**config.mk**
```make
export PLATFORM = asap7
export DESIGN_NAME = gear_edc_ctrl
export DESIGN_NICKNAME = d
export VERILOG_FILES = /design/src/rtl/gear_edc_ctrl.sv
export SDC_FILE = /design/constraint.sdc
export NUM_CORES = 1
export LEC_CHECK = 0
export ABC_CLOCK_PERIOD_IN_PS = 260
export BUFFER_PORTS_ARGS = -buffer_cell BUFx2_ASAP7_75t_R
export CORE_MARGIN = 3
export CORE_UTILIZATION = 57
export CORNER = BC
export CTS_CLUSTER_SIZE = 14
export DETAILED_ROUTE_END_ITERATION = 16
export PLACE_DENSITY = 0.84
export SLEW_MARGIN = 25
export SYNTH_ARGS = -nofsm -noshare
export SYNTH_HDL_FRONTEND = slang
export SYNTH_SLANG_ARGS = --single-unit
```
**constraint.sdc**
```tcl
# times in ps, capacitances in fF
create_clock -name clk -period 260 [get_ports clk]
set_clock_uncertainty 15 [all_clocks]
set_input_delay 39 -clock clk [delete_from_list [all_inputs] [get_ports clk]]
set_output_delay 39 -clock clk [all_outputs]
set_load 0.5 [all_outputs]
```
**src/rtl/gear_edc_ctrl.sv**
```systemverilog
// Sequencing controller around a lower-part-approximate GeAr adder: evaluates the
// approximate sum, flags inexact results, optionally corrects them, and keeps saturating stats.
module gear_edc_ctrl #(
    parameter int WIDTH       = 8,
    parameter int APPROX_BITS = 4,
    parameter int CNT_W       = 16
) (
    input  logic             clk,
    input  logic             rst_n,
    input  logic             in_valid,
    output logic             in_ready,
    input  logic [WIDTH-1:0] in_a,
    input  logic [WIDTH-1:0] in_b,
    input  logic             corr_en,
    output logic             out_valid,
    input  logic             out_ready,
    output logic [WIDTH:0]   out_sum,
    output logic             out_err,
    output logic             out_corrected,
    input  logic             clr_cnt,
    output logic [CNT_W-1:0] op_cnt,
    output logic [CNT_W-1:0] err_cnt
);

    localparam int L  = APPROX_BITS;
    localparam int HW = WIDTH - APPROX_BITS;

    localparam logic [1:0] IDLE = 2'd0;
    localparam logic [1:0] EVAL = 2'd1;
    localparam logic [1:0] CORR = 2'd2;
    localparam logic [1:0] DONE = 2'd3;

    localparam logic [CNT_W-1:0] CNT_MAX = '1;

    logic [1:0]       state_reg;
    logic [WIDTH-1:0] a_reg;
    logic [WIDTH-1:0] b_reg;
    logic             corr_en_reg;

    logic [HW:0]      hi_sum;
    logic [L-1:0]     lo_xor;
    logic [WIDTH:0]   approx_sum;
    logic [WIDTH:0]   exact_sum;
    logic             err;
    logic             deliver;

    // Low part carries nothing upward: per-bit XOR only.
    genvar gi;
    generate
        for (gi = 0; gi < L; gi = gi + 1) begin : g_lo
            assign lo_xor[gi] = a_reg[gi] ^ b_reg[gi];
        end
    endgenerate

    assign hi_sum     = {1'b0, a_reg[WIDTH-1:L]} + {1'b0, b_reg[WIDTH-1:L]};
    assign approx_sum = {hi_sum, lo_xor};
    assign exact_sum  = {1'b0, a_reg} + {1'b0, b_reg};
    // Any generated low-part carry is exactly what the approximation drops.
    assign err        = |(a_reg[L-1:0] & b_reg[L-1:0]);

    assign in_ready  = (state_reg == IDLE);
    assign out_valid = (state_reg == DONE);
    assign deliver   = (state_reg == DONE) && out_ready;

    always_ff @(posedge clk or negedge rst_n) begin
        if (!rst_n) begin
            state_reg     <= IDLE;
            a_reg         <= '0;
            b_reg         <= '0;
            corr_en_reg   <= 1'b0;
            out_sum       <= '0;
            out_err       <= 1'b0;
            out_corrected <= 1'b0;
        end else begin
            case (state_reg)
                IDLE: begin
                    if (in_valid) begin
                        a_reg       <= in_a;
                        b_reg       <= in_b;
                        corr_en_reg <= corr_en;
                        state_reg   <= EVAL;
                    end
                end
                EVAL: begin
                    out_err <= err;
                    if (err && corr_en_reg) begin
                        state_reg <= CORR;
                    end else begin
                        out_sum       <= approx_sum;
                        out_corrected <= 1'b0;
                        state_reg     <= DONE;
                    end
                end
                CORR: begin
                    out_sum       <= exact_sum;
                    out_corrected <= 1'b1;
                    state_reg     <= DONE;
                end
                default: begin
                    if (out_ready) begin
                        state_reg <= IDLE;
                    end
                end
            endcase
        end
    end

    // Clear takes priority over a same-cycle delivery.
    always_ff @(posedge clk or negedge rst_n) begin
        if (!rst_n) begin
            op_cnt  <= '0;
            err_cnt <= '0;
        end else if (clr_cnt) begin
            op_cnt  <= '0;
            err_cnt <= '0;
        end else if (deliver) begin
            if (op_cnt != CNT_MAX) begin
                op_cnt <= op_cnt + 1'b1;
            end
            if (out_err && (err_cnt != CNT_MAX)) begin
                err_cnt <= err_cnt + 1'b1;
            end
        end
    end

endmodule

```
# Yosys cells after proc, flatten, opt, wreduce, memory -nomap -nowiden
# Cells that the tools add are included.
# totals
input_bits	22
wordCells	54
output_inout_bits	45
reg_bits	62
# classes
bitwise_logic	5
n_eq_ne	7
mux	14
addsub	4
n_reduce_logical	15
# ops
operator	n
2-to-1 mux 16 bit	6
adder 16 x 1 -> 16 bit (second input constant)	2
!= test 16 bit (second input constant)	2
one-hot mux 9 bit (2 select lines)	1
AND reduction 2 bit	5
adder 8 x 8 -> 9 bit	1
2-to-1 mux 9 bit	1
nonzero test 2 bit	4
one-hot mux 2 bit (3 select lines)	1
adder 4 x 4 -> 5 bit	1
AND 4 bit	1
equality test 2 bit (second input constant)	2
2-to-1 mux 2 bit	2
!= test 2 bit (second input constant)	2
nonzero test 4 bit	1
OR reduction 4 bit	1
bitwise XOR 1 bit	4
logical AND 1 bit	3
equality test 2 x 1 -> 1 bit (second input constant)	1
zero test 2 bit	1
2-to-1 mux 1 bit	2
one-hot mux 1 bit (2 select lines)	1

# Depth between registers and ports, before layout
# logic_depth
depth_word	5
mapped_depth	8
depth_no_buf	6

# Worst setup path before layout
# Ideal clock, no wire load.
# synth_timing
path_kind	flip-flop to flip-flop
from	register err_cnt[1]
to	register err_cnt[13]
period_less_slack_ps	237.4
path_buffers	1
stages_incl_launch_ff	8
t_arrival_ps	207.7
required_time_ps	230.4
setup_ps	14.6
path_slack_ps	22.6
cell_sequence	DFFASRHQNx1 -> OR5x1 -> BUFx2 -> OR3x1 -> OR4x1 -> NOR2x1 -> XNOR2x2 -> AND2x2
# synth_between
elab_chain_len	4
elab_cells_between_ends	8
classes_between	1 x add/sub; 1 x eq/ne; 3 x mux; 3 x reduce/logical
# synth_lines
item	line_no	rtl
from (decl)	22	output logic [CNT_W-1:0] err_cnt
from (signal assigned)	121	err_cnt <= err_cnt + 1'b1;
adder 16 x 1 -> 16 bit / != test 16 bit (equally long branches)	121, 120	
2-to-1 mux 16 bit / logical AND 1 bit (equally long branches)	120	if (out_err && (err_cnt != CNT_MAX)) begin
2-to-1 mux 16 bit / nonzero test 2 bit (equally long branches)	--	
2-to-1 mux 16 bit / AND reduction 2 bit (equally long branches)	--	
# Several ways; a longest one is shown, not always the timed one. The select of a mux whose other input is x is not followed.
# A chain may end at the register's enable or synchronous reset.

# Final worst setup path
# layout_timing
from	register err_cnt[4]
to	register err_cnt[2]
# layout_between
elab_chain_len	4
# layout_lines
item	line_no
!= test 16 bit	120
logical AND 1 bit	120
nonzero test 2 bit (no source line)	--
AND reduction 2 bit (no source line)	--
# No other way between the ends.

==> metrics.md <==
| Metric | Value |
|---|---|
| Status | finished clean |
| Max-cap violation count | 0 |
| Crit path to | err_cnt[2] |
| Worst setup EP type | flip-flop |
| Highest-delay cell along the critical path | OR5x1 |
| Critical path required time | ~280 ps |
| Vias in the first global route | around 3400 |
| Port bufs | 66 |
| Post-synthesis async set-or-reset flop share | 1.00 |
| Pwr Density | between 20000 and 30000 nW/µm² |
| Clk Latency, worst-skew pair | 45 ps |
| Final count of pins violating max slew | 0 |
| # DRC | 0 |
| Layout area overhead | 29.8% |
| Row cnt | 33 |
| H-Tree Depth | 3 |
| Mean Syn Cell Area | around 0.15 µm² |
| Nets | between 500 and 600 |
| Critical path cell sequence | OR5x1, NOR3x1, AO21x1, NOR3x1, XNOR2x2, AND2x2 |
| Hold Path Class | in2reg |
| CTS tree | done |
| Pin count of the biggest net entering global routing | 63 |
| Longest Clk Path Bufs | 2 |
| Die width | 15.3 µm |
| CTS Sinks | 62 |
| Core area | just over 80 µm² |
| Final Hold Vio Count | 0 |
| Die area | roughly 240 µm² |
| Vias | 3646 |
| Least-Margin Pin Slew | approximately 88 ps |
| Final Non-Filler Cells | 595 |
| Max transition margin | 0.727 |
| Setup TNS | 0 ps |
| Routability congestion estimate from global placement | about 0.56 |
| Period utilization | 0.970 |
| RSZ-0062 raised after global routing | false |
| Most frequent cells in the layout | BUFx2, DFFASRHQNx1, TIEHIx1 |
| R2R Setup Slk | around 7.7 ps |
| Synthesized area | ~50 µm² |
| Grt total ovfl | 0 |
| Minimum clock period | approximately 250 ps |
| Root Buffer | BUFx2 |
| Layout cell share with drive strength beyond 1 | 0.384 |
| Post-synthesis cell type count | 36 |
| Post-DP HPWL | between 700 and 800 µm |
| GR Util All Layers | 0.0542 |
| DR pass1 iterations | 2 |
| # Post-CTS Setup Buffers | 0 |
| Worst Setup SP | err_cnt[4] |
| Cells after DPL | about 540 |
| FF-to-FF End | err_cnt[2] |
| Critical path's largest stage delay | 50 ps |
| Final setup viols | 0 |
| Mapped Cells | roughly 340 |
| WL/cell | between 1.5 and 2 µm |
| Top_reg_cell synth | DFFASRHQNx1 |
| # IOs | 67 |
| Ant. Diodes | 0 |
| Initial Util | 0.600 |
| Startpoint Class | flip-flop |
| Fin util | 0.779 |
| Synthesized flop and latch total | slightly above 60 |
| Maximum VDD drop | 7.56 mV |
| Clock slew at the register clock pins of the worst setup and hold paths | approximately 24 ps |
| Final WL | ~1.0 mm |
| R2R cell count | 6 |
| First-pass GRT wire length | between 1.5 and 2 mm |
| Most common cell after layout, fill and taps aside | BUFx2 |
| Worst Path Arrival | ~270 ps |
| Leak | 32.4 nW |
| Worst-path maximum fanout | 12 |
| Chip height | about 15 µm |
| Origin of the critical flop-to-flop path | err_cnt[4] |
| Number of vias per cell | about 6 |
| Max frequency | 3960 MHz |
| Register area share after synthesis | 0.473 |
| Top Registers | err_cnt x16, op_cnt x16, out_sum x9 |
| Critical path type | reg2reg |
| YS warnings | 1 |
| Post-DRT Antenna Nets | 0 |
| Cell repeated most along the worst path | NOR3x1 |
| Num CTS Buffers | 9 |
| Initial DRC Count | 98 |
==> where the power goes <==
| group | internal (mW) | switching, mW | leakage (nW) |
|---|---|---|---|
| clock network | 0.164 | 0.128 | 1.47 |
| logic | 0.465 | 0.352 | 24.2 |
| registers | 0.422 | 0.100 | 6.71 |
| total | 1.05 | 0.581 | 32.4 |
==> synthesized netlist by cell type, types with 2 or more instances <==
cell type / instances / area (µm²)
AND3x1: 17 / 1.49
OR2x2: 5 / 0.437
BUFx3: 3 / 0.262
AOI21x1: 7 / 0.816
OAI21x1: 10 / 1.17
XNOR2x1: 2 / 0.350
OR5x1: 8 / 0.933
INVx1: 53 / 2.32
NOR3x1: 3 / 0.481
AO21x1: 30 / 2.62
XOR2x2: 5 / 0.802
XNOR2x2: 20 / 3.21
NOR2x1: 32 / 2.80
NAND2x1: 15 / 1.31
AND2x2: 15 / 1.31
OR4x1: 11 / 1.12
OA211x2: 3 / 0.350
OA21x2: 4 / 0.408
OR3x1: 8 / 0.700
MAJx2: 2 / 0.262
DFFASRHQNx1: 62 / 23.5
BUFx2: 13 / 0.948
==> per-stage QoR <==
step | power [mW] | area (µm²) | setup slack [ps] | hold slack [ps]
final | 1.63 | 64.5 | 7.70 | 2.75
after global routing | 1.69 | 64.5 | 0.259 | 0.378
after CTS | 1.63 | 63.8 | 8.92 | 0.00229
after detailed placement | 1.34 | 59.9 | 11.5 | 25.0
after global placement | 1.32 | 59.9 | 13.9 | 24.7
after floorplan | 1.19 | 52.3 | 22.6 | 7.10
==> critical path: cells and delay by family, from the launching register on <==
kind	cells	cell delay (ps)
flip-flops	1	50
AND/OR/NAND/NOR	4	109
AO/OA/AOI/OAI	1	40
XOR/XNOR	1	26
==> kinds of logic (layout without fill, tap and decap cells) <==
kind of cell	after synthesis	in the layout	synth area share
adder cells (fa/ha/maj)	2	2	0.00528
buffers and inverters	70	196	0.0740
XOR/XNOR	27	27	0.0878
AO/OA/AOI/OAI	62	62	0.133
AND/OR/NAND/NOR	118	118	0.225
flip-flops	62	62	0.473
other	1	62	0.000881
==> repair_timing <==
| item | 4_1_cts | 5_1_grt |
|---|---|---|
| resized for setup | 0 | 0 |
| endpoints found under the hold margin | 78 | 9 |
| hold buffers | 28 | 9 |
==> area by class of cell <==
cell class / instances / area, µm²
tie: 62 / 2.71
multi-input combinational: 209 / 22.4
clock buffer: 15 / 1.78
tap: 66 / 1.92
fill: 412 / 18.3
inverter: 53 / 2.32
sequential: 62 / 23.5
timing repair buffer: 127 / 9.72
clock inverter: 1 / 0.0729
==> layer usage <==
| metal | GRT usage | wire [µm] | vias to the layer above |
|---|---|---|---|
| M2 | 0.114 | 365 | 1936 |
| M6 | 0 | 0 | 0 |
| M3 | 0.103 | 495 | 249 |
| M4 | 0.0285 | 137 | 46 |
| M5 | 0.0207 | 47 | 0 |
| M1 | - | - | 1415 |
| M7 | 0 | 0 | - |
==> worst min-delay path by stage <==
| stage | from | end | slack [ps] | cells after the start |
|---|---|---|---|---|
| 2_1_floorplan | rst_n | a_reg[0] | 7 | 0 |
| 3_3_place_gp | out_corrected | out_corrected | 25 | 1 |
| 3_5_place_dp | out_corrected | out_corrected | 25 | 1 |
| 4_1_cts | in_a[6] | a_reg[6] | 0.002 | 3 |
| 5_1_grt | in_b[3] | b_reg[3] | 0.4 | 3 |
| 6_report | in_a[0] | a_reg[0] | 3 | 3 |
Note: power is estimated with default switching activity, not from simulation.
